--- src/rtl/window_receiver_pkg.sv ---
// Shared types and constants for the window receiver slice.
package window_receiver_pkg;

    localparam int unsigned DATA_W      = 8;
    localparam int unsigned CNT_W       = 8;
    localparam int unsigned WIN_DIM     = 15;
    localparam int unsigned WIN_SIZE    = WIN_DIM * WIN_DIM;
    localparam int unsigned SUM_W       = 16;
    localparam int unsigned NUM_WIN     = 9202;
    localparam int unsigned IDX_W       = 14;
    localparam int unsigned ARM_TIMEOUT = 16;
    localparam int unsigned TMO_W       = $clog2(ARM_TIMEOUT);

    typedef enum logic [2:0] {
        ST_IDLE,
        ST_REQ,
        ST_ARM,
        ST_COLLECT,
        ST_DONE
    } state_e;

endpackage

--- src/rtl/window_receiver_if.sv ---
// Command, fetcher-stream and result signals of the window receiver.
// Optional max_out is present when WINDOW_RECEIVER_MAXPOOL_EN is defined.
interface window_receiver_if;
    import window_receiver_pkg::*;

    logic              start;
    logic              busy;
    logic              req_out;
    logic [CNT_W-1:0]  win_count;
    logic [DATA_W-1:0] win_data;
    logic              win_valid;
    logic [SUM_W-1:0]  sum_out;
    logic              result_valid;
    logic [IDX_W-1:0]  win_index;
    logic              seq_err;
`ifdef WINDOW_RECEIVER_MAXPOOL_EN
    logic [DATA_W-1:0] max_out;
`endif

    modport master (
        output start, win_count, win_data, win_valid,
        input  busy, req_out, sum_out, result_valid, win_index, seq_err
`ifdef WINDOW_RECEIVER_MAXPOOL_EN
        , input max_out
`endif
    );

    modport slave (
        input  start, win_count, win_data, win_valid,
        output busy, req_out, sum_out, result_valid, win_index, seq_err
`ifdef WINDOW_RECEIVER_MAXPOOL_EN
        , output max_out
`endif
    );

endinterface

--- src/rtl/window_accum.sv ---
// Window accumulator: running sum, expected-index counter and index compare.
// Running max is included when WINDOW_RECEIVER_MAXPOOL_EN is defined.
module window_accum
    import window_receiver_pkg::*;
(
    input  logic              clk,
    input  logic              rst,
    input  logic              clear_i,
    input  logic              en_i,
    input  logic              valid_i,
    input  logic [CNT_W-1:0]  count_i,
    input  logic [DATA_W-1:0] data_i,
    output logic              match_c_o,
    output logic              last_c_o,
    output logic [SUM_W-1:0]  sum_next_c_o
`ifdef WINDOW_RECEIVER_MAXPOOL_EN
    ,
    output logic [DATA_W-1:0] max_next_c_o
`endif
);

    logic [SUM_W-1:0] sum_q, sum_d, sum_base;
    logic [CNT_W-1:0] exp_q, exp_d, exp_base;
`ifdef WINDOW_RECEIVER_MAXPOOL_EN
    logic [DATA_W-1:0] max_q, max_d;
`endif

    // Clear forces a fresh window; an accept on the same cycle loads the first pixel.
    always_comb begin
        sum_base = clear_i ? '0 : sum_q;
        exp_base = clear_i ? '0 : exp_q;
        sum_d    = en_i ? sum_base + SUM_W'(data_i) : sum_base;
        exp_d    = en_i ? exp_base + CNT_W'(1) : exp_base;
`ifdef WINDOW_RECEIVER_MAXPOOL_EN
        max_d = clear_i ? '0 : max_q;
        if (en_i && (clear_i || data_i > max_q)) begin
            max_d = data_i;
        end
`endif
    end

    assign match_c_o    = valid_i && (count_i == exp_base);
    assign last_c_o     = (count_i == CNT_W'(WIN_SIZE - 1));
    assign sum_next_c_o = sum_d;
`ifdef WINDOW_RECEIVER_MAXPOOL_EN
    assign max_next_c_o = max_d;
`endif

    // Accumulator state registers.
    always_ff @(posedge clk) begin
        if (rst) begin
            sum_q <= '0;
            exp_q <= '0;
`ifdef WINDOW_RECEIVER_MAXPOOL_EN
            max_q <= '0;
`endif
        end else begin
            sum_q <= sum_d;
            exp_q <= exp_d;
`ifdef WINDOW_RECEIVER_MAXPOOL_EN
            max_q <= max_d;
`endif
        end
    end

endmodule

--- src/rtl/window_receiver.sv ---
// Window receiver: requests one window, checks the 0..WIN_SIZE-1 index stream
// and publishes its pixel sum. WINDOW_RECEIVER_MAXPOOL_EN adds max_out.
module window_receiver #(
    parameter int unsigned NUM_WIN = window_receiver_pkg::NUM_WIN
) (
    input  logic               clk,
    input  logic               rst,
    window_receiver_if.slave   bus
);
    import window_receiver_pkg::*;

    state_e            state_q, state_d;
    logic [TMO_W-1:0]  tmo_q, tmo_d;
    logic              busy_q, req_q, rv_q, seq_err_q;
    logic [SUM_W-1:0]  sum_q;
    logic [IDX_W-1:0]  win_index_q;
    logic              clear_c, en_c, err_c, done_c;
    logic              match_c, last_c;
    logic [SUM_W-1:0]  sum_next_c;
`ifdef WINDOW_RECEIVER_MAXPOOL_EN
    logic [DATA_W-1:0] max_q, max_next_c;
`endif

    window_accum u_accum (
        .clk          (clk),
        .rst          (rst),
        .clear_i      (clear_c),
        .en_i         (en_c),
        .valid_i      (bus.win_valid),
        .count_i      (bus.win_count),
        .data_i       (bus.win_data),
        .match_c_o    (match_c),
        .last_c_o     (last_c),
        .sum_next_c_o (sum_next_c)
`ifdef WINDOW_RECEIVER_MAXPOOL_EN
        ,
        .max_next_c_o (max_next_c)
`endif
    );

    // Next-state and control decode.
    always_comb begin
        state_d = state_q;
        tmo_d   = tmo_q;
        clear_c = (state_q != ST_COLLECT);
        en_c    = 1'b0;
        err_c   = 1'b0;
        done_c  = 1'b0;
        case (state_q)
            ST_IDLE: begin
                if (bus.start) state_d = ST_REQ;
            end
            ST_REQ: begin
                tmo_d   = '0;
                state_d = ST_ARM;
            end
            ST_ARM: begin
                if (match_c) begin
                    en_c    = 1'b1;
                    state_d = ST_COLLECT;
                end else if (tmo_q == TMO_W'(ARM_TIMEOUT - 1)) begin
                    err_c   = 1'b1;
                    state_d = ST_IDLE;
                end else begin
                    tmo_d = tmo_q + TMO_W'(1);
                end
            end
            ST_COLLECT: begin
                if (match_c) begin
                    en_c = 1'b1;
                    if (last_c) begin
                        done_c  = 1'b1;
                        state_d = ST_DONE;
                    end
                end else begin
                    err_c   = 1'b1;
                    state_d = ST_IDLE;
                end
            end
            ST_DONE: begin
                state_d = ST_IDLE;
            end
            default: state_d = ST_IDLE;
        endcase
    end

    // State and registered outputs; results land as the last index is accepted.
    always_ff @(posedge clk) begin
        if (rst) begin
            state_q     <= ST_IDLE;
            tmo_q       <= '0;
            busy_q      <= 1'b0;
            req_q       <= 1'b0;
            rv_q        <= 1'b0;
            seq_err_q   <= 1'b0;
            sum_q       <= '0;
            win_index_q <= '0;
`ifdef WINDOW_RECEIVER_MAXPOOL_EN
            max_q       <= '0;
`endif
        end else begin
            state_q <= state_d;
            tmo_q   <= tmo_d;
            busy_q  <= (state_d != ST_IDLE);
            req_q   <= (state_d == ST_REQ);
            rv_q    <= done_c;
            if (err_c) seq_err_q <= 1'b1;
            if (done_c) begin
                sum_q       <= sum_next_c;
                win_index_q <= (win_index_q == IDX_W'(NUM_WIN - 1)) ? '0
                                                                    : win_index_q + IDX_W'(1);
`ifdef WINDOW_RECEIVER_MAXPOOL_EN
                max_q       <= max_next_c;
`endif
            end
        end
    end

    assign bus.busy         = busy_q;
    assign bus.req_out      = req_q;
    assign bus.result_valid = rv_q;
    assign bus.seq_err      = seq_err_q;
    assign bus.sum_out      = sum_q;
    assign bus.win_index    = win_index_q;
`ifdef WINDOW_RECEIVER_MAXPOOL_EN
    assign bus.max_out      = max_q;
`endif

endmodule
--- src/flat_wrapper.sv ---
// flat-port wrapper written by rule: the top's interface ports become plain ports
module window_receiver_flat import window_receiver_pkg::*;
#(
    parameter int unsigned NUM_WIN = window_receiver_pkg::NUM_WIN
)
  (clk, rst, bus_start, bus_win_count, bus_win_data, bus_win_valid, bus_busy, bus_req_out, bus_sum_out, bus_result_valid, bus_win_index, bus_seq_err);
  window_receiver_if bus_i ();
  input  logic clk;
  input  logic rst;
  input wire logic [$bits(bus_i.start)-1:0] bus_start;
  input wire logic [$bits(bus_i.win_count)-1:0] bus_win_count;
  input wire logic [$bits(bus_i.win_data)-1:0] bus_win_data;
  input wire logic [$bits(bus_i.win_valid)-1:0] bus_win_valid;
  output wire logic [$bits(bus_i.busy)-1:0] bus_busy;
  output wire logic [$bits(bus_i.req_out)-1:0] bus_req_out;
  output wire logic [$bits(bus_i.sum_out)-1:0] bus_sum_out;
  output wire logic [$bits(bus_i.result_valid)-1:0] bus_result_valid;
  output wire logic [$bits(bus_i.win_index)-1:0] bus_win_index;
  output wire logic [$bits(bus_i.seq_err)-1:0] bus_seq_err;
  assign bus_i.start = bus_start;
  assign bus_i.win_count = bus_win_count;
  assign bus_i.win_data = bus_win_data;
  assign bus_i.win_valid = bus_win_valid;
  assign bus_busy = bus_i.busy;
  assign bus_req_out = bus_i.req_out;
  assign bus_sum_out = bus_i.sum_out;
  assign bus_result_valid = bus_i.result_valid;
  assign bus_win_index = bus_i.win_index;
  assign bus_seq_err = bus_i.seq_err;
  window_receiver #(.NUM_WIN(NUM_WIN)) u_core (.clk(clk), .rst(rst), .bus(bus_i));
endmodule
--- config.mk ---
export PLATFORM = ihp-sg13g2
export DESIGN_NAME = window_receiver_flat
export DESIGN_NICKNAME = d
export VERILOG_FILES = /design/src/rtl/window_receiver_pkg.sv /design/src/rtl/window_receiver_if.sv /design/src/rtl/window_accum.sv /design/src/rtl/window_receiver.sv /design/src/flat_wrapper.sv
export SDC_FILE = /design/constraint.sdc
export NUM_CORES = 1
export LEC_CHECK = 0
export BUFFER_PORTS_ARGS = -buffer_cell sg13g2_buf_2
export CORE_MARGIN = 24
export CORE_UTILIZATION = 53
export DETAILED_ROUTE_END_ITERATION = 7
export PLACE_DENSITY = 0.89
export SYNTH_ARGS = -nofsm -noshare
export SYNTH_HDL_FRONTEND = slang
export SYNTH_SLANG_ARGS = --single-unit
--- constraint.sdc ---
create_clock -name clk -period 1.9 [get_ports clk]
set_input_delay 0.57 -clock clk [delete_from_list [all_inputs] [get_ports clk]]
set_output_delay 0.57 -clock clk [all_outputs]
set_load 0.02 [all_outputs]
==> flow_metrics.tcl, run 1 <==
set metrics [dict create \
    status "finished, violations left" \
    violations "fanout limit" \
    rows 29 \
    crit_path_end "u_core.bus.sum_out[10]" \
    cts_resized 0 \
    synth_seq_cells 64 \
    die_y_um 163 \
    drc 0 \
    via_per_inst 5.82 \
    fin_nets 651 \
    cp-end-kind "flip-flop" \
    path_delay_family "simple AND/OR/NAND/NOR gates" \
    fin_setup_tns_ns 0 \
    cp_slowest_cell "dfrbpq_1" \
    slew_violations 0 \
    routed_wl_um 14100 \
    finalSetupViolCount 0 \
    grt_use_total_pct 7.50 \
    gp_congestion 0.519 \
    final_cell_mix "dfrbpq_1 (64), tiehi (64), buf_1 (62), nor2_1 (60), buf_2 (57)" \
    wl_per_cell_um 22.4 \
    core-area_mm2 0.0126 \
    drive_above_1_share_pct 14.6 \
    max_freq_mhz 559 \
    vias 3658 \
    ir_worst_vdd_mv 8.18 \
    clockBufferDepth 2 \
    numCtsBuffers 17 \
    syn_inst 454 \
    worst_pin_slew_ns 0.232 \
    arrival_ns 2.00 \
    post_synth.cell_area_avg_um2 15.4 \
    holdWs_ns 0.282 \
    hp-class "flip-flop to flip-flop" \
    ioPinCount 54 \
    grt_overflow 0 \
    cp.depth 11 \
    cp_common_cell "buf_4" \
    cts-root-buf "buf_4" \
    crit_path_cell_trace "nand3b_1 -> buf_4 -> buf_1 -> or3_1 -> and4_1 -> and3_1 -> nand3_1 -> buf_4 -> nor4_1 -> xnor2_1 -> o21ai_1" \
    ys_types 33 \
    first_pass_iters 4 \
    relSlewSlack_pct 90.8 \
    antenna_left 0 \
    p_leak_nw 292 \
    dpl.hpwl_um 11500 \
    cp.required_ns 2.11 \
    min_period_ns 1.79 \
    htree_levels 4 \
    worst_r2r_path_depth 11 \
    antenna_found_initial 0 \
    crit_path_start "u_core.bus.result_valid" \
    worstPathMaxFanout 8 \
    maxCapViolations 0 \
    grt_pass1_wl_um 22500 \
    initial_core_util_pct 55.6 \
    clkSinkCount 64 \
    drt_iter0_markers 277 \
    grt_pass1_vias 3624 \
    synth_flop_cell "dfrbpq_1" \
    n_antenna_cell 0 \
    io_buffers 53 \
    slowest_delay_ns 0.19 \
    path_clk_slew_ns 0.03 \
    power_density_mw_per_mm2 345 \
    min_period_over_period_pct 94.2 \
    worst_r2r_endpoint "u_core.bus.sum_out[10]" \
    die-area_mm2 0.0265 \
    critPathKind "flip-flop to flip-flop" \
    syn_area_mm2 0.00700 \
    rrSetupSlack_ns 0.11 \
    area_growth_pct 23.5 \
    grt_max_degree 17 \
    drv_fanout 1 \
    rr_startpoint "u_core.bus.result_valid" \
    taps 0 \
    crit_buf_inv 3 \
    holdPathStages 2 \
    cts_tree "done" \
    finalClockSkew_ns 0.00822 \
    yosysSeqAreaShare_pct 44.8 \
    final_hold_viol_count 0 \
    die_x_um 163 \
    clock_latency_ns 0.34 \
    cp-start-kind "flip-flop" \
    ys_warn_count 1 \
]
[per-stage QoR]
stage	cell area (µm²)	std cells	utilization [%]	worst slack, ns	total power, mW
6_report	8640	629	68.7	0.110	2.98
2_1_floorplan	7480	517	-	-0.0110	1.94
5_1_grt	8640	629	68.7	-0.00482	3.07
3_3_place_gp	8230	611	65.5	-0.107	1.98
4_1_cts	8620	628	68.6	0.124	2.99
3_5_place_dp	8230	611	65.5	-0.199	1.98
[cell type report]
class / instances / area [µm²]
Fill cell: 602 / 3940
Multi-Input combinational cell: 338 / 3430
Sequential cell: 64 / 3140
Timing Repair Buffer: 128 / 1120
Tie cell: 64 / 464
Clock buffer: 17 / 392
Inverter: 18 / 98.0
[cells by family (layout without fill, tap and decap cells)]
family          after synthesis  in the layout  share of synthesized area [%]
mux                           4              4                           1.04
compound gates               75             75                           10.7
other cells                   1             64                          0.104
flops                        64             64                           44.8
simple gates                219            219                           29.1
buf+inv                      51            163                           6.02
xor+xnor                     40             40                           8.30
[routing by layer]
layer / GRT usage [%] / wire (µm) / vias up
Metal3: 10.6 / 5590 / 162
Metal5: 0 / 0 / -
Metal1: - / - / 1888
Metal4: 0.805 / 998 / 0
Metal2: 19.8 / 7530 / 1608
[worst min-delay path by stage]
stage / startpoint / endpoint
3_5_place_dp: u_core.bus.sum_out[11] / u_core.bus.sum_out[11]
6_report: u_core.bus.sum_out[11] / u_core.bus.sum_out[11]
2_1_floorplan: u_core.tmo_q[3] / u_core.tmo_q[3]
3_3_place_gp: u_core.bus.sum_out[10] / u_core.bus.sum_out[10]
4_1_cts: u_core.bus.sum_out[11] / u_core.bus.sum_out[11]
5_1_grt: u_core.bus.sum_out[13] / u_core.bus.sum_out[13]
[tightest hold or removal path, stage by stage, from the launching register on]
cell	delay, ns
dfrbpq_1	0.17
nand2_1	0.04
o21ai_1	0.04
[report_power, final]
group          switching, mW  internal (mW)  total (mW)
clock network          0.372          0.634        1.01
registers            0.00262           1.83        1.83
logic                 0.0916         0.0452       0.137
total                  0.466           2.51        2.98
[cell usage after synthesis (all sizes together), types with 9 or more instances]
library cell  number  share of area (%)
and2              17                2.2
dfrbpq            64                 45
nand3             18                2.3
or3                9                1.6
nand4             17                2.6
xor2              16                3.3
nor2              60                6.2
xnor2             24                5.0
inv               18                1.4
nor3              18                2.5
nor4               9                2.3
o21ai             31                4.0
nand2             42                4.4
a21oi             26                3.4
buf               33                4.6
[registers in the layout, indices dropped and copies added, names as in the netlist]
signal and count:
u_core.u_accum.sum_q 16, u_core.u_accum.exp_q 8, u_core.bus.sum_out 16, u_core.bus.req_out 1
u_core.tmo_q 4, u_core.bus.seq_err 1, u_core.bus.busy 1, u_core.state_q 2
u_core.bus.result_valid 1, u_core.bus.win_index 14
[what timing repair did]
action,in CTS,in global routing
setup buffers,0,1
endpoints found under the setup margin,0,2
hold buffers,0,0
No activity file was read; power rests on OpenSTA's default activity.
==> inputs of run 2 (changes only) <==
Settings changed: REMOVE_ABC_BUFFERS set to 1.
==> run 2 against run 1 <==
Against the previous run: the run still ends with fanout limit unresolved; clock power is essentially flat; clock-buffer cell count is the same; register-to-register slack is essentially flat; worst hold slack lost 0.0017 ns; design area grew 0.34%; combinational power is essentially flat; setup slack lost 0.0020 ns; global-route usage is essentially flat; utilization grew 0.23 points.
==> flow_metrics.tcl, run 2 (synthesis results as in run 1) <==
set metrics [dict create \
    grt_max_degree 17 \
    crit_buf_inv 3 \
    critPathKind "primary input to flip-flop" \
    fin_cells 631 \
    dpl_cell_area_mm2 0.00822 \
    p_leak_nw 294 \
    rrSetupSlack_ns 0.12 \
    slew_violations 0 \
    via_per_inst 5.82 \
    io_buffers 53 \
    rsz0062_at_grt "no" \
    wl_metal4_um 830 \
    power_density_mw_per_mm2 343 \
    gp_congestion 0.524 \
    min_period_over_period_pct 94.3 \
    clkSinkCount 64 \
    status "finished, violations left" \
    n_antenna_cell 0 \
    fin_nets 653 \
    grt_pass1_vias 3581 \
    cp_slowest_cell "or4_1" \
    taps 0 \
    wl_metal3_um 5690 \
    antenna_found_initial 0 \
    drt_iter0_markers 312 \
    first_pass_iters 5 \
    cts-root-buf "buf_4" \
    grt_pass1_wl_um 22500 \
    worst_r2r_path_depth 12 \
    ioPinCount 54 \
    arrival_ns 2.00 \
    path_clk_slew_ns 0.03 \
    numCtsBuffers 17 \
    finalClockSkew_ns 0.00381 \
    ir_worst_vdd_mv 7.01 \
    die_x_um 163 \
    final_hold_viol_count 0 \
    cp.required_ns 2.11 \
    routed_wl_um 14100 \
    slowest_delay_ns 0.28 \
    drv_fanout 1 \
    drc 0 \
    worstPathMaxFanout 6 \
    holdPathStages 2 \
    initial_core_util_pct 55.6 \
    hold_end "u_core.bus.seq_err" \
    rows 29 \
    core-area_mm2 0.0126 \
    max_freq_mhz 558 \
    dpl.hpwl_um 11300 \
    drt-metal2-wl_um 7570 \
    drive_above_1_share_pct 15.2 \
    hold_start "u_core.bus.seq_err" \
    die-area_mm2 0.0265 \
    grt_use_total_pct 7.47 \
    hp-class "flip-flop to flip-flop" \
    relSlewSlack_pct 90.3 \
    die_y_um 163 \
    clock_latency_ns 0.33 \
    path_delay_family "simple AND/OR/NAND/NOR gates" \
    min_period_ns 1.79 \
    final_core_util_pct 68.9 \
    cp-end-kind "flip-flop" \
    final_cell_mix "tiehi (64), buf_1 (62), dfrbpq_1 (62), buf_2 (61), nor2_1 (60)" \
    maxCapViolations 0 \
    fin_ws_ns 0.108 \
    crit_path_start "bus_win_data[0]" \
    antenna_left 0 \
    violations "fanout limit" \
    clockBufferDepth 2 \
    rr_startpoint "u_core.bus.result_valid" \
    ctsHoldBuffers 0 \
    cts_tree "done" \
    vias 3671 \
    grt_overflow 0 \
    area_growth_pct 23.9 \
    layout_commonest_cell "tiehi" \
    total_power_mw 2.97 \
    crit_path_cell_trace "buf_2 -> nand3_1 -> a221oi_1 -> buf_2 -> buf_1 -> a21o_1 -> a221oi_1 -> or4_1 -> nor2_1 -> nand4_1 -> nand4_1" \
    worst_r2r_endpoint "u_core.bus.sum_out[12]" \
    fin_setup_tns_ns 0 \
    wl_per_cell_um 22.3 \
    fin_area_mm2 0.00867 \
    place_ws_ns -0.207 \
    cp-start-kind "primary input" \
    worst_pin_slew_ns 0.242 \
    holdWs_ns 0.280 \
    dp.cells 609 \
    finalSetupViolCount 0 \
    htree_levels 4 \
]
## run 2: timing repair
item                       4_1_cts  5_1_grt
setup endpoints to repair        8       47
cloned                           0        0
pin swaps                        1        5
resized for setup                1        2
hold endpoints to repair         0        0
setup buffers                    1        4
## run 2: how the worst max path moves through the flow
stage                     cells past startpoint  slack [ns]                  endpoint
after floorplan                               8       -0.26  u_core.bus.win_index[13]
after global placement                       10       -0.12     u_core.bus.sum_out[5]
after detailed placement                     10       -0.21     u_core.bus.sum_out[5]
after CTS                                    10        0.02   u_core.bus.win_index[3]
after global routing                         12       0.002    u_core.bus.sum_out[12]
final                                        11        0.11     u_core.bus.sum_out[5]
## run 2: worst register-to-register path, delay by kind of cell (launching register included)
kind                   cells  stage delay, ns
flip-flops                 1            0.21
XOR/XNOR                   1            0.16
AO/OA/AOI/OAI              3            0.27
buffers and inverters      4            0.47
AND/OR/NAND/NOR            4            0.52
## run 2: power by group
group	internal, mW	switching (mW)	total, mW
registers	1.83	0.00322	1.84
logic	0.0484	0.0904	0.139
clock network	0.633	0.362	0.995
## run 2: layout make-up
type,count,area [µm²]
inverters,18,98.0
flip-flops and latches,64,3140
fillers,594,3910
clock buffers,17,392
multi-input cells,338,3430
repair buffers,130,1140
tie cells,64,464
## run 2: layer usage
layer   up-vias  part of all wire [%]  GRT usage, %
Metal3      176                    40          10.9
Metal5        -                 0.057             0
Metal2     1601                    54          19.8
Metal4        3                   5.9         0.205
Metal1     1891                     -             -
